### config.mk
export PLATFORM = ihp-sg13g2
export DESIGN_NAME = output_writeback_unit
export DESIGN_NICKNAME = d
export VERILOG_FILES = /design/src/rtl/output_writeback_unit.sv
export SDC_FILE = /design/constraint.sdc
export NUM_CORES = 1
export LEC_CHECK = 0
export BUFFER_PORTS_ARGS = -buffer_cell sg13g2_buf_1
export CORE_MARGIN = 17
export CORE_UTILIZATION = 25
export DETAILED_ROUTE_END_ITERATION = 16
export PLACE_DENSITY = 0.38
export SYNTH_ARGS = -nofsm -noshare
export SYNTH_HDL_FRONTEND = slang
export SYNTH_SLANG_ARGS = --single-unit
### constraint.sdc
create_clock -name clock -period 1.7 [get_ports clock]
set_clock_uncertainty 0.05 [all_clocks]
set_input_delay 0.17 -clock clock [delete_from_list [all_inputs] [get_ports clock]]
set_output_delay 0.17 -clock clock [all_outputs]
set_load 0.05 [all_outputs]
### src/rtl/output_writeback_unit.sv
// rtl/output_writeback_unit.sv - requantizes PE results, buffers them and writes them to output memory
// Optional feature: define OWB_RELU_EN to clamp negative activations to zero.
module output_writeback_unit #(
  parameter int BIN_LEN     = 8,
  parameter int OUT_BIN_LEN = 16,
  parameter int OUT_WIDTH   = 6,
  parameter int OUT_HEIGHT  = 6,
  parameter int SHIFT       = 4,
  parameter int FIFO_DEPTH  = 4,
  parameter int ADDR_W      = 6
) (
  input  logic                   clock,
  input  logic                   reset,
  input  logic                   start,
  input  logic [OUT_BIN_LEN-1:0] pe_output_val,
  input  logic                   pe_output_valid,
  input  logic                   pe_done,
  output logic [BIN_LEN-1:0]     mem_wr_data,
  output logic [ADDR_W-1:0]      mem_wr_addr,
  output logic                   mem_wr_valid,
  input  logic                   mem_wr_ready,
  output logic                   overflow,
  output logic                   underrun,
  output logic                   done
);

  localparam int TOTAL = OUT_WIDTH * OUT_HEIGHT;
  localparam int CNT_W = $clog2(TOTAL + 1);
  localparam int PTR_W = $clog2(FIFO_DEPTH);
  localparam logic signed [OUT_BIN_LEN-1:0] QMAX = OUT_BIN_LEN'((1 << (BIN_LEN - 1)) - 1);
  localparam logic signed [OUT_BIN_LEN-1:0] QMIN = ~QMAX;

  typedef enum logic [1:0] {S_IDLE, S_RUN, S_DRAIN, S_DONE} state_t;

  state_t r_state;
  state_t w_next_state;

  logic [CNT_W-1:0]   r_accept_cnt;
  logic [ADDR_W-1:0]  r_addr_cnt;
  logic               r_stage_valid;
  logic [BIN_LEN-1:0] r_stage_data;
  logic [ADDR_W-1:0]  r_stage_addr;
  logic [PTR_W:0]     r_wr_ptr;
  logic [PTR_W:0]     r_rd_ptr;
  logic [BIN_LEN-1:0] r_fifo_data [FIFO_DEPTH];
  logic [ADDR_W-1:0]  r_fifo_addr [FIFO_DEPTH];
  logic               r_overflow;
  logic               r_underrun;
  logic               r_done;

  logic                          w_start_frame;
  logic                          w_accept;
  logic                          w_last_accept;
  logic                          w_early;
  logic                          w_fifo_empty;
  logic                          w_fifo_full;
  logic                          w_push;
  logic                          w_pop;
  logic                          w_drop;
  logic signed [OUT_BIN_LEN-1:0] w_shifted;
  logic [BIN_LEN-1:0]            w_quant;

  assign w_start_frame = start && (r_state == S_IDLE || r_state == S_DONE);
  assign w_accept      = (r_state == S_RUN) && pe_output_valid;
  assign w_last_accept = w_accept && (r_accept_cnt == CNT_W'(TOTAL - 1));
  assign w_early       = (r_state == S_RUN) && pe_done && !w_last_accept;

  // MSB of each pointer toggles on wrap: equal low bits with differing MSBs means full
  assign w_fifo_empty = (r_wr_ptr == r_rd_ptr);
  assign w_fifo_full  = (r_wr_ptr[PTR_W] != r_rd_ptr[PTR_W]) &&
                        (r_wr_ptr[PTR_W-1:0] == r_rd_ptr[PTR_W-1:0]);
  assign w_pop        = !w_fifo_empty && mem_wr_ready;
  assign w_push       = r_stage_valid && (!w_fifo_full || w_pop);
  assign w_drop       = r_stage_valid && w_fifo_full && !w_pop;

  always_comb begin
    w_shifted = $signed(pe_output_val) >>> SHIFT;
    if (w_shifted > QMAX) begin
      w_quant = QMAX[BIN_LEN-1:0];
    end else if (w_shifted < QMIN) begin
      w_quant = QMIN[BIN_LEN-1:0];
    end else begin
      w_quant = w_shifted[BIN_LEN-1:0];
    end
`ifdef OWB_RELU_EN
    if (w_quant[BIN_LEN-1]) begin
      w_quant = '0;
    end
`else
`endif
  end

  always_comb begin
    w_next_state = r_state;
    case (r_state)
      S_IDLE, S_DONE: if (start) w_next_state = S_RUN;
      S_RUN:          if (w_last_accept || pe_done) w_next_state = S_DRAIN;
      S_DRAIN:        if (!r_stage_valid && w_fifo_empty) w_next_state = S_DONE;
      default:        w_next_state = S_IDLE;
    endcase
  end

  always_ff @(posedge clock or negedge reset) begin
    if (!reset) begin
      r_state       <= S_IDLE;
      r_done        <= 1'b0;
      r_accept_cnt  <= '0;
      r_addr_cnt    <= '0;
      r_stage_valid <= 1'b0;
      r_stage_data  <= '0;
      r_stage_addr  <= '0;
      r_wr_ptr      <= '0;
      r_rd_ptr      <= '0;
      r_overflow    <= 1'b0;
      r_underrun    <= 1'b0;
    end else begin
      r_state <= w_next_state;
      r_done  <= (w_next_state == S_DONE);
      if (w_start_frame) begin
        r_accept_cnt  <= '0;
        r_addr_cnt    <= '0;
        r_stage_valid <= 1'b0;
        r_wr_ptr      <= '0;
        r_rd_ptr      <= '0;
        r_overflow    <= 1'b0;
        r_underrun    <= 1'b0;
      end else begin
        r_stage_valid <= w_accept;
        r_stage_data  <= w_quant;
        r_stage_addr  <= r_addr_cnt;
        if (w_accept) begin
          r_accept_cnt <= r_accept_cnt + CNT_W'(1);
          r_addr_cnt   <= r_addr_cnt + ADDR_W'(1);
        end
        if (w_push) r_wr_ptr <= r_wr_ptr + (PTR_W+1)'(1);
        if (w_pop)  r_rd_ptr <= r_rd_ptr + (PTR_W+1)'(1);
        if (w_drop)  r_overflow <= 1'b1;
        if (w_early) r_underrun <= 1'b1;
      end
    end
  end

  // Storage needs no reset: entries are only visible once pushed
  always_ff @(posedge clock) begin
    if (w_push) begin
      r_fifo_data[r_wr_ptr[PTR_W-1:0]] <= r_stage_data;
      r_fifo_addr[r_wr_ptr[PTR_W-1:0]] <= r_stage_addr;
    end
  end

  assign mem_wr_valid = !w_fifo_empty;
  assign mem_wr_data  = mem_wr_valid ? r_fifo_data[r_rd_ptr[PTR_W-1:0]] : '0;
  assign mem_wr_addr  = mem_wr_valid ? r_fifo_addr[r_rd_ptr[PTR_W-1:0]] : '0;
  assign overflow     = r_overflow;
  assign underrun     = r_underrun;
  assign done         = r_done;

endmodule

# [Word-level counts from Yosys, hierarchy flattened]
# Memory sizes are Yosys's and may differ from the RTL's.
# Cells that the tools add are included.
[totals] regBits=38 rom_bits=0 n_memories=2 in_bits=22 elab_cells=76 out_inout_bits=18 mem_bits_rw=56 latch_bits=0
[classes] n_eq_ne=8 n_div=0 mux=23 shifts=0 mul=0 bitwise=0 magnitude_cmp=2 n_reduce_logical=26 n_addsub=4
[mem_list] name="r_fifo_data" words=4 width=8 rd=1 rd_ports_with_merged_regs=0 write_ports=1 line="45" text="logic [BIN_LEN-1:0] r_fifo_data [FIFO_DEPTH];"
[mem_list] name="r_fifo_addr" words=4 width=6 rd=1 rd_ports_with_merged_regs=0 write_ports=1 line="46" text="logic [ADDR_W-1:0] r_fifo_addr [FIFO_DEPTH];"
[ops] operator="two-way mux 6 bit" count=5
[ops] operator="two-way mux 8 bit" count=3
[ops] operator="adder 6 x 1 -> 6 bit (second input constant)" count=2
[ops] operator="> comparator 12 x 8 -> 1 bit (second input constant)" count=1
[ops] operator="< comparator 12 x 8 -> 1 bit (second input constant)" count=1
[ops] operator="two-way mux 3 bit" count=4
[ops] operator="logical AND 1 bit" count=11
[ops] operator="nonzero test 2 bit" count=5
[ops] operator="two-way mux 1 bit" count=7
[ops] operator="adder 3 x 1 -> 3 bit (second input constant)" count=2
[ops] operator="equality test 2 bit (second input constant)" count=3
[ops] operator="equality test 6 bit (second input constant)" count=1
[ops] operator="two-way mux 2 bit" count=3
[ops] operator="case mux 2 bit (3 select lines)" count=1
[ops] operator="logical NOT 1 bit" count=5
[ops] operator="equality test 3 bit" count=1
[ops] operator="logical OR 1 bit" count=3
[ops] operator="equality test 2 x 1 -> 1 bit (second input constant)" count=1
[ops] operator="equality test 2 bit" count=1
[ops] operator="logical NOT 2 bit" count=1
[ops] operator="OR reduction 2 bit" count=1
[ops] operator="inequality test 1 bit" count=1

# [Depth between registers and ports, before layout]
# Gate-level depths: netlist of run 1.
[depth] word_depth=7 mapped_depth=7 ltp_nobuf=5

# [Worst setup path after synthesis of run 1]
# No wires, ideal clock.
[synth_timing] path_kind="register to output" start="register r_rd_ptr[1]" end="output port mem_wr_addr[0]" path_slack_ns=0.247 path_buffers=3 path_stages_with_launch=8 required_ns=1.480 t_arrival_ns=1.233 path_cell_list="dfrbpq_1 -> buf_16 -> xnor2_1 -> and3_1 -> buf_1 -> inv_1 -> buf_1 -> and2_1"
[synth_via] elab_chain_len=2 elab_cells_between_ends=3 classes_between="eq/ne: 1; mux: 1; memory: 1"
[synth_rtl] element="start: declaration" line="44" text="logic [PTR_W:0] r_rd_ptr;"
[synth_rtl] element="start signal: assignment" line="136" text="if (w_pop) r_rd_ptr <= r_rd_ptr + (PTR_W+1)'(1);"
[synth_rtl] element="memory read (4 x 6 bit) or equality test 3 bit (tied branches)"
[synth_rtl] element="two-way mux 6 bit (*)" line="153" text="assign mem_wr_addr = mem_wr_valid ? r_fifo_addr[r_rd_ptr[PTR_W-1:0]] : '0;"
[synth_rtl] element="end: declaration" line="19" text="output logic [ADDR_W-1:0] mem_wr_addr,"
# Every way passes the cells marked *; elsewhere a longest branch is shown, timed or not.

# [Worst setup path in the final report of run 1]
[layout_timing] start="register r_rd_ptr[0]" end="output port mem_wr_addr[5]"
# The elaborated chain is that of the path after synthesis.

==> impl_metrics.py, run 1 <==
metrics = {
    "run_status": {
        "status": "complete, but fails checks",
        "violations": "fanout limit",
    },
    "critical_path": {
        "critPathArrivalTime_ns": 1.35,
        "cpMaxStageDelayCell": "mux4_1",
        "critPathBufInv": 2,
        "crit_type": "flop to primary output",
        "cp.required_ns": 1.48,
        "r2r-end": "r_wr_ptr[2]$_DFFE_PN0P_",
        "crit_path_end_kind": "primary output",
        "slowest_delay_ns": 0.33,
        "path_cells": "buf_1 > mux4_1 > and2_1 > buf_8",
        "crit_path_start_kind": "flop",
        "worst_r2r_path_depth": 5,
        "r2r_slack_ns": 0.32,
        "crit_fanout": 6,
        "r2r-start": "r_wr_ptr[1]$_DFFE_PN0P_",
        "cpLargestDelayFamily": "buffers and inverters",
    },
    "clock_network": {
        "cts_hold_buf": 0,
        "cts_max_level": 4,
        "cts.sinks": 94,
        "root_buffer": "buf_8",
        "clock_latency_ns": 0.30,
        "cts_tree": "done",
        "cts.path.max_buffers": 2,
        "cts_made_buffers": 17,
        "path_clk_slew_ns": 0.03,
    },
    "grt": {
        "grt_max_degree": 17,
        "first_global_vias": 2921,
        "grt_pass1_wl_mm": 20.7,
        "grt-ovfl-total": 0,
        "grt_antenna_before_repair": 0,
        "grt_use_total": 0.0427,
    },
    "routing": {
        "antenna_left": 0,
        "dr_total_vias": 2661,
        "routed_via_density": 5.80,
        "wl_mm": 13.7,
        "drtIter0Drc": 52,
        "drt_first_pass_iters": 4,
        "post_drt_wl_per_cell_um": 29.9,
        "drc": 0,
    },
    "finish": {
        "area_delta_synth_final_pct": 21.4,
        "fin_util": 0.312,
        "drive_gt1_frac": 0.0959,
        "fin_nets": 481,
        "final_cell_area_um2": 9600,
        "diodes": 0,
    },
    "power": {
        "power_density_nw_per_um2": 909,
        "finalPower_uw": 8720,
        "ir_drop_v": 0.0103,
        "leakage_uw": 1.38,
    },
    "timing": {
        "finalSetupViolations": 0,
        "hold_viol": 0,
        "tns_ns": 0,
        "rsz0062_at_grt": "false",
        "worst_pin_slew_ns": 0.482,
        "max_freq_mhz": 638,
        "period_share": 0.922,
        "worst_slew_margin_rel": 0.808,
        "drv_fanout": 1,
        "layout_min_cycle_time_ns": 1.57,
        "slew_viol_final": 0,
    },
    "synth": {
        "syn-cell-area_um2": 7910,
        "yosysSeqAreaShare": 0.583,
        "synth_top_area_share": 0.583,
        "synthTopCellsByArea": "dfrbpq_1, mux2_1, mux4_1, o21ai_1, xnor2_1",
        "synth.distinct_cells": 32,
        "synth_area_leader_cell": "dfrbpq_1",
        "synth_area_per_cell_um2": 24.0,
        "ys_ff_latch": 94,
        "yosysWarnings": 1,
        "synthCells": 329,
    },
    "die": {
        "design.core.area_um2": 30800,
        "die_height_um": 212,
        "die_w_um": 212,
        "die-area_um2": 44900,
        "initial_core_util": 0.257,
        "placementRows": 46,
        "taps": 0,
        "num_io_pins": 40,
    },
    "place": {
        "hpwl_mm": 10.1,
        "port_buffers": 35,
        "routabilityCongestion": 0.460,
        "placed_cell_area_um2": 8810,
    },
    "min_path": {
        "hold_path_end": "underrun$_DFFE_PN0P_",
        "worstHoldStart": "pe_done",
        "hp-class": "input pin to flop",
        "min_path_cells": 3,
    },
    "job": {
        "cap_viol_max_count": 0,
    },
}
## power breakdown
group	internal, uW	total, uW	switching (uW)
Combinational	1300	2500	1190
Clock	1410	2080	671
Sequential	3850	4140	295
## layout by cell type, fill, tap and decap left out, drive strengths merged, types with 4 or more instances in the layout
cell    synthesis  routed
a21oi           9       9
and2           16      16
buf            16      89
dfrbpq         94      94
inv            18      20
mux2           63      63
mux4           14      14
nand2           6       6
nand3           6       6
nor2           20      20
nor3            6       6
o21ai          20      20
or3             4       4
tiehi           1      56
xnor2          11      11
xor2            6       6
## worst reg2reg max path, stage delays in order (launching register included)
cell	delay [ns]
dfrbpq_1	0.23
xnor2_1	0.13
and4_1	0.17
nor3_2	0.27
buf_1	0.22
mux2_1	0.19
## worst max-delay path by stage
stage | from | endpoint | cells after the start
finish | r_rd_ptr[0]$_DFFE_PN0P_ | mem_wr_addr[5] | 4
global route | r_rd_ptr[0]$_DFFE_PN0P_ | mem_wr_addr[5] | 4
CTS | r_wr_ptr[0]$_DFFE_PN0P_ | mem_wr_data[3] | 6
detailed placement | r_wr_ptr[0]$_DFFE_PN0P_ | r_fifo_addr[2][4]$_DFFE_PP_ | 5
global placement | r_wr_ptr[0]$_DFFE_PN0P_ | r_fifo_addr[2][2]$_DFFE_PP_ | 5
floorplan | r_rd_ptr[1]$_DFFE_PN0P_ | mem_wr_addr[0] | 7
## state kept, by name, summed over array words and instances, names as in the netlist, 3 cells and up
| signal | flops |
|---|---|
| r_stage_addr | 6 |
| r_wr_ptr | 3 |
| r_fifo_data | 32 |
| r_addr_cnt | 6 |
| r_accept_cnt | 6 |
| r_stage_data | 8 |
| r_fifo_addr | 24 |
| r_rd_ptr | 3 |
## per-stage QoR
stage                     worst slack, ns  cells  hold WS (ns)
after floorplan                     0.247    384         0.217
after global placement              0.269    437         0.228
after detailed placement            0.260    437         0.223
after CTS                          0.0506    456       0.00943
after global routing               0.0185    459        0.0133
final                               0.132    459        0.0301
## timing repair
action / in CTS / in global routing
endpoints found under the setup margin: 7 / 14
resized for setup: 2 / 1
pin swaps: 0 / 1
setup buffers: 0 / 3
## cell usage after synthesis
library cell,number
nand4_1,3
a22oi_1,3
dfrbpq_1,94
a21oi_1,9
and2_1,16
and3_1,1
o21ai_1,20
buf_8,4
or2_1,1
buf_16,2
xor2_1,6
nand2b_1,2
buf_1,9
and4_1,1
tiehi,1
nor3_2,2
buf_4,1
mux4_1,14
nand3b_1,2
inv_1,18
nor4_1,1
nor3_1,4
nand2_1,6
nor2b_1,1
nor4_2,2
nand3_1,6
a21o_1,1
or4_1,1
mux2_1,63
or3_1,4
nor2_1,20
xnor2_1,11
## per-layer routing
| layer | part of all wire | global-route usage | wire (um) | vias to the layer above |
|---|---|---|---|---|
| Metal5 | 0.00058 | 0 | 8 | - |
| Metal3 | 0.50 | 0.0792 | 6830 | 5 |
| Metal4 | 0.00044 | 0 | 6 | 2 |
| Metal1 | - | - | - | 1452 |
| Metal2 | 0.50 | 0.0928 | 6880 | 1202 |
## logic make-up (layout without fill, tap and decap cells)
logic type,after synthesis,count (layout),share of synthesized area
DFF,94,94,0.583
muxes,77,77,0.212
and+or+nand+nor,73,73,0.0884
buffers and inverters,34,109,0.0459
AOI/OAI and AO/OA,33,33,0.0390
xor gates and xnor gates,17,17,0.0312
other,1,56,0.000918
## area by class of cell
type / instances / area (um^2)
clock buffers: 17 / 749
clock inverters: 2 / 10.9
fillers: 1983 / 21200
inverters: 18 / 98.0
multi-input cells: 200 / 2930
flip-flops and latches: 94 / 4600
tie cells: 56 / 406
repair buffers: 72 / 800
Note: power is estimated with default switching activity, not from simulation.
==> inputs of run 2 (changes only) <==
--- a/config.mk
+++ b/config.mk
@@ -5,11 +5,12 @@
 export SDC_FILE = /design/constraint.sdc
 export NUM_CORES = 1
 export LEC_CHECK = 0
+export ABC_AREA = 1
 export BUFFER_PORTS_ARGS = -buffer_cell sg13g2_buf_1
 export CORE_MARGIN = 17
 export CORE_UTILIZATION = 25
 export DETAILED_ROUTE_END_ITERATION = 16
-export PLACE_DENSITY = 0.38
+export PLACE_DENSITY = 0.37
 export SYNTH_ARGS = -nofsm -noshare
 export SYNTH_HDL_FRONTEND = slang
 export SYNTH_SLANG_ARGS = --single-unit
==> impl_metrics.py, run 2 <==
metrics = {
    "run_status": {
        "status": "complete, but fails checks",
        "violations": "fanout limit",
    },
    "die": {
        "placementRows": 47,
        "design.core.area_um2": 32100,
        "initial_core_util": 0.256,
        "taps": 0,
        "die_height_um": 215,
        "die-area_um2": 46300,
        "num_io_pins": 40,
        "die_w_um": 215,
    },
    "clock_network": {
        "cts.path.max_buffers": 2,
        "cts_hold_buf": 0,
        "cts_max_level": 4,
        "cts_made_buffers": 17,
        "cts.sinks": 94,
        "clock_latency_ns": 0.30,
        "root_buffer": "buf_8",
        "path_clk_slew_ns": 0.03,
        "cts_tree": "done",
    },
    "power": {
        "net-switching-power_uw": 2770,
        "seqPwrFrac": 0.474,
        "combPwrFrac": 0.297,
        "p_clk_frac": 0.229,
        "ir_drop_v": 0.00866,
        "swShare": 0.304,
        "leakage_uw": 1.46,
        "p_int_uw": 6350,
        "power_density_nw_per_um2": 961,
    },
    "routing": {
        "antenna_left": 0,
        "drt_first_pass_iters": 4,
        "dr_wl_metal4_um": 16,
        "dr_wl_metal3_mm": 7.15,
        "drtIter0Drc": 99,
        "drc": 0,
        "wl_mm": 14.8,
        "routed_via_density": 5.47,
        "dr_total_vias": 3306,
        "wl_metal2_mm": 7.65,
        "post_drt_wl_per_cell_um": 24.5,
    },
    "finish": {
        "drive_gt1_frac": 0.119,
        "layout_commonest_cell": "dfrbpq_1",
        "area_delta_synth_final_pct": 15.5,
        "fin_nets": 626,
        "largest_reg_flops": 32,
        "diodes": 0,
        "layout_common_cells": "dfrbpq_1, o21ai_1, buf_1",
    },
    "timing": {
        "worst_pin_slew_ns": 0.407,
        "max_freq_mhz": 650,
        "slew_viol_final": 0,
        "layout_min_cycle_time_ns": 1.54,
        "worst_slew_margin_rel": 0.838,
        "rsz0062_at_grt": "false",
        "period_share": 0.905,
        "finalSetupViolations": 0,
        "hold_viol": 0,
        "tns_ns": 0,
        "whs_ns": 0.0198,
        "drv_fanout": 1,
    },
    "critical_path": {
        "r2r-end": "r_fifo_addr[3][4]$_DFFE_PP_",
        "critPathBufInv": 3,
        "r2r-start": "r_wr_ptr[1]$_DFFE_PN0P_",
        "worst_r2r_path_depth": 9,
        "cpMaxStageDelayCell": "dfrbpq_1",
        "critPathArrivalTime_ns": 1.32,
        "critPathMostFrequentCell": "buf_2",
        "crit_type": "flop to primary output",
        "crit_path_start_kind": "flop",
        "r2r_slack_ns": 0.28,
        "slowest_delay_ns": 0.24,
        "crit_fanout": 8,
        "crit_path_start": "r_wr_ptr[1]$_DFFE_PN0P_",
        "cp.required_ns": 1.48,
        "cpLargestDelayFamily": "buffers and inverters",
        "crit_path_end_kind": "primary output",
        "path_cells": "xnor2_1 > nand2_2 > nor2b_2 > buf_8 > buf_2 > nor2_1 > buf_2",
    },
    "min_path": {
        "min_path_cells": 3,
        "hp-class": "input pin to flop",
        "worstHoldStart": "pe_done",
        "hold_path_end": "underrun$_DFFE_PN0P_",
    },
    "place": {
        "routabilityCongestion": 0.498,
        "hpwl_mm": 11.6,
        "port_buffers": 35,
    },
    "synth": {
        "yosysWarnings": 1,
        "synth_area_per_cell_um2": 17.4,
        "synthCells": 472,
        "ys_ff_latch": 94,
        "synth.distinct_cells": 26,
        "yosysSeqAreaShare": 0.561,
        "synth_top_area_share": 0.561,
        "synth_common_cells": "dfrbpq_1, o21ai_1, nand2_1, inv_1, nor2_1",
        "synthTopCellsByArea": "dfrbpq_1, o21ai_1, nand2_1, buf_16, nor2_1",
        "synth_most_common_cell": "dfrbpq_1",
        "synth_area_leader_cell": "dfrbpq_1",
        "syn-cell-area_um2": 8220,
        "synthFlopType": "dfrbpq_1",
    },
    "grt": {
        "grt_antenna_before_repair": 0,
        "grt-ovfl-total": 0,
        "first_global_vias": 3603,
        "grt_use_total": 0.0451,
        "grt_pass1_wl_mm": 23.3,
        "grt_max_degree": 17,
    },
    "job": {
        "cap_viol_max_count": 0,
    },
}
run 2: worst register-to-register path: cells and delay by family, from the launching register on:
| kind | cells | stage delay (ns) |
|---|---|---|
| AOI/OAI and AO/OA | 1 | 0.05 |
| and+or+nand+nor | 4 | 0.32 |
| DFF | 1 | 0.24 |
| buffers and inverters | 3 | 0.48 |
| xor gates and xnor gates | 1 | 0.13 |
run 2: timing repair:
| item | in CTS | in global routing |
|---|---|---|
| gates resized for setup | 9 | 11 |
| setup buffers | 0 | 2 |
| endpoints found under the setup margin | 12 | 13 |
| gates cloned | 0 | 0 |
run 2: worst max-delay path by stage:
stage	to	slack, ns	depth (start not counted)
3_5_place_dp	mem_wr_addr[0]	0.21	7
2_1_floorplan	mem_wr_addr[0]	0.41	5
4_1_cts	mem_wr_data[4]	0.001	7
5_1_grt	mem_wr_addr[0]	0.008	7
6_report	mem_wr_data[3]	0.16	7
3_3_place_gp	mem_wr_addr[0]	0.21	7
run 2: metrics by stage:
stage | total power, uW | utilization | instances | worst slack (ns) | area (um^2)
after floorplan | 6300 | - | 527 | 0.411 | 8610
after global placement | 7030 | 0.270 | 583 | 0.214 | 8670
after detailed placement | 7060 | 0.270 | 583 | 0.215 | 8670
after CTS | 9220 | 0.294 | 602 | 0.00111 | 9450
after global routing | 9680 | 0.295 | 604 | 0.00780 | 9490
final | 9120 | 0.295 | 604 | 0.161 | 9490
run 2: power by group through the flow:
| stage | clock network, uW | registers, uW | logic, uW |
|---|---|---|---|
| 2_1_floorplan | 0 | 4300 | 2000 |
| 3_3_place_gp | 0 | 4340 | 2690 |
| 3_5_place_dp | 0 | 4360 | 2700 |
| 4_1_cts | 2150 | 4330 | 2740 |
| 5_1_grt | 2240 | 4390 | 3060 |
| 6_report | 2090 | 4320 | 2710 |
run 2: cell type report:
cell class | count | area [um^2]
Tie cell | 56 | 406
Clock buffer | 17 | 749
Multi-Input combinational cell | 300 | 2750
Inverter | 51 | 285
Fill cell | 2185 | 22700
Timing Repair Buffer | 84 | 688
Clock inverter | 2 | 10.9
Sequential cell | 94 | 4610
run 2: kinds of logic after synthesis:
logic type / Yosys count / share of synthesized area
flip-flops: 94 / 0.561
other: 1 / 0.000883
multiplexers: 2 / 0.00442
buffers and inverters: 77 / 0.104
XOR/XNOR: 7 / 0.0124
AND/OR/NAND/NOR: 162 / 0.165
AO/OA/AOI/OAI: 129 / 0.152
run 2: per-layer routing:
layer   global-route usage  vias up  share of wire
Metal1                   -     1855              -
Metal2               0.101     1444           0.52
Metal3              0.0811        7           0.48
Metal4                   0        0         0.0011
Metal5                   0        -              0
==> inputs of run 3 (changes only) <==
--- a/config.mk
+++ b/config.mk
@@ -10,6 +10,7 @@
 export CORE_MARGIN = 17
 export CORE_UTILIZATION = 25
 export DETAILED_ROUTE_END_ITERATION = 16
+export GPL_TIMING_DRIVEN = 0
 export PLACE_DENSITY = 0.37
 export SYNTH_ARGS = -nofsm -noshare
 export SYNTH_HDL_FRONTEND = slang
==> impl_metrics.py, run 3 (synthesis results as in run 2) <==
metrics = {
    "run_status": {
        "status": "complete, but fails checks",
        "violations": "fanout limit",
    },
    "place": {
        "hpwl_mm": 13.6,
        "port_buffers": 35,
        "dp.cells": 593,
        "routabilityCongestion": 0.499,
    },
    "finish": {
        "diodes": 0,
        "area_delta_synth_final_pct": 21.6,
        "drive_gt1_frac": 0.159,
        "layout_commonest_cell": "dfrbpq_1",
        "largest_reg_flops": 32,
        "layout_common_cells": "dfrbpq_1, o21ai_1, nand2_1, tiehi, buf_1",
        "fin_nets": 638,
        "fin_util": 0.311,
        "final_cells": 616,
    },
    "die": {
        "design.core.area_um2": 32100,
        "die_height_um": 215,
        "num_io_pins": 40,
        "die_w_um": 215,
        "initial_core_util": 0.256,
        "taps": 0,
        "placementRows": 47,
        "die-area_um2": 46300,
    },
    "power": {
        "power_density_nw_per_um2": 942,
        "finalPower_uw": 9410,
        "leakage_uw": 1.43,
        "ir_drop_v": 0.0373,
    },
    "critical_path": {
        "cp.required_ns": 1.48,
        "crit_path_end_kind": "primary output",
        "critPathArrivalTime_ns": 1.34,
        "crit_path_start_kind": "flop",
        "r2r-start": "r_wr_ptr[0]$_DFFE_PN0P_",
        "crit_path_start": "r_rd_ptr[0]$_DFFE_PN0P_",
        "crit_type": "flop to primary output",
        "crit_fanout": 8,
    },
    "routing": {
        "wl_mm": 17.5,
        "dr_total_vias": 3494,
        "antenna_left": 0,
        "drt_first_pass_iters": 6,
        "drc": 0,
        "routed_via_density": 5.67,
        "post_drt_wl_per_cell_um": 28.4,
        "drtIter0Drc": 154,
    },
    "timing": {
        "max_freq_mhz": 642,
        "slew_viol_final": 0,
        "worst_slew_margin_rel": 0.831,
        "worst_pin_slew_ns": 0.423,
        "layout_min_cycle_time_ns": 1.56,
        "tns_ns": 0,
        "whs_ns": 0.0219,
        "finalSetupViolations": 0,
        "drv_fanout": 1,
        "hold_viol": 0,
        "period_share": 0.916,
        "rsz0062_at_grt": "false",
    },
    "clock_network": {
        "path_clk_slew_ns": 0.03,
        "clock_latency_ns": 0.30,
        "cts_tree": "done",
        "cts_made_buffers": 17,
        "root_buffer": "buf_8",
        "cts.sinks": 94,
        "cts.path.max_buffers": 2,
        "cts_max_level": 4,
    },
    "grt": {
        "grt_antenna_before_repair": 0,
        "grt_use_total": 0.0536,
        "grt_pass1_wl_mm": 27.0,
        "grt_max_degree": 17,
        "grt-ovfl-total": 0,
        "first_global_vias": 3787,
    },
    "job": {
        "cap_viol_max_count": 0,
    },
    "min_path": {
        "worstHoldStart": "pe_output_val[15]",
        "hp-class": "input pin to flop",
    },
}
[run 3: layer usage]
layer / wire [um] / vias to the layer above / share of wire / GRT usage
Metal2: 9000 / 1596 / 0.51 / 0.124
Metal1: - / 1873 / - / -
Metal3: 8260 / 25 / 0.47 / 0.0930
Metal5: 0 / - / 0 / 0
Metal4: 244 / 0 / 0.014 / 0
[run 3: path summary, 6_finish.rpt]
kind	slack [ns]	depth (start not counted)	endpoint
max reg2reg	0.15	11	r_fifo_addr[2][5]$_DFFE_PP_
min in group asynchronous	0.30	3	r_stage_addr[2]$_DFFE_PN0N_
min	0.02	3	r_stage_data[7]$_DFFE_PN0N_
max	0.14	8	mem_wr_addr[4]
max in group asynchronous	0.83	4	r_stage_addr[4]$_DFFE_PN0N_
min reg2reg	0.24	2	r_fifo_data[1][4]$_DFFE_PP_
[run 3: report_power, final]
| part | internal (uW) | switching [uW] | total (uW) |
|---|---|---|---|
| Sequential | 4050 | 266 | 4310 |
| Combinational | 1020 | 1980 | 3000 |
| Clock | 1410 | 682 | 2090 |
| Total | 6480 | 2920 | 9410 |
[run 3: per-stage QoR]
step                setup slack [ns]  area [um^2]
floorplan                      0.411         8610
finish                         0.143         9990
global placement             -0.0207         8870
global route                0.000382         9990
CTS                          0.00686         9930
detailed placement            -0.146         9090
[run 3: timing repair]
action / 4_1_cts / 5_1_grt
hold endpoints to repair: 1 / 0
resized for setup: 25 / 16
hold buffers: 1 / 0
setup buffers: 1 / 2
pin swaps: 0 / 1
endpoints found under the setup margin: 47 / 45
[run 3: final cells by class]
cell class,instances,area (um^2)
Buffer,26,581
Clock buffer,17,749
Clock inverter,2,10.9
Fill cell,2167,22200
Inverter,51,285
Multi-Input combinational cell,300,2750
Sequential cell,94,4610
Tie cell,56,406
Timing Repair Buffer,70,597
[run 3: critical path, stage by stage, from the launching register on]
cell	delay [ns]
dfrbpq_1	0.18
buf_8	0.08
buf_1	0.11
buf_2	0.16
o21ai_1	0.12
a21oi_1	0.10
a221oi_1	0.05
nor2_1	0.07
buf_2	0.15
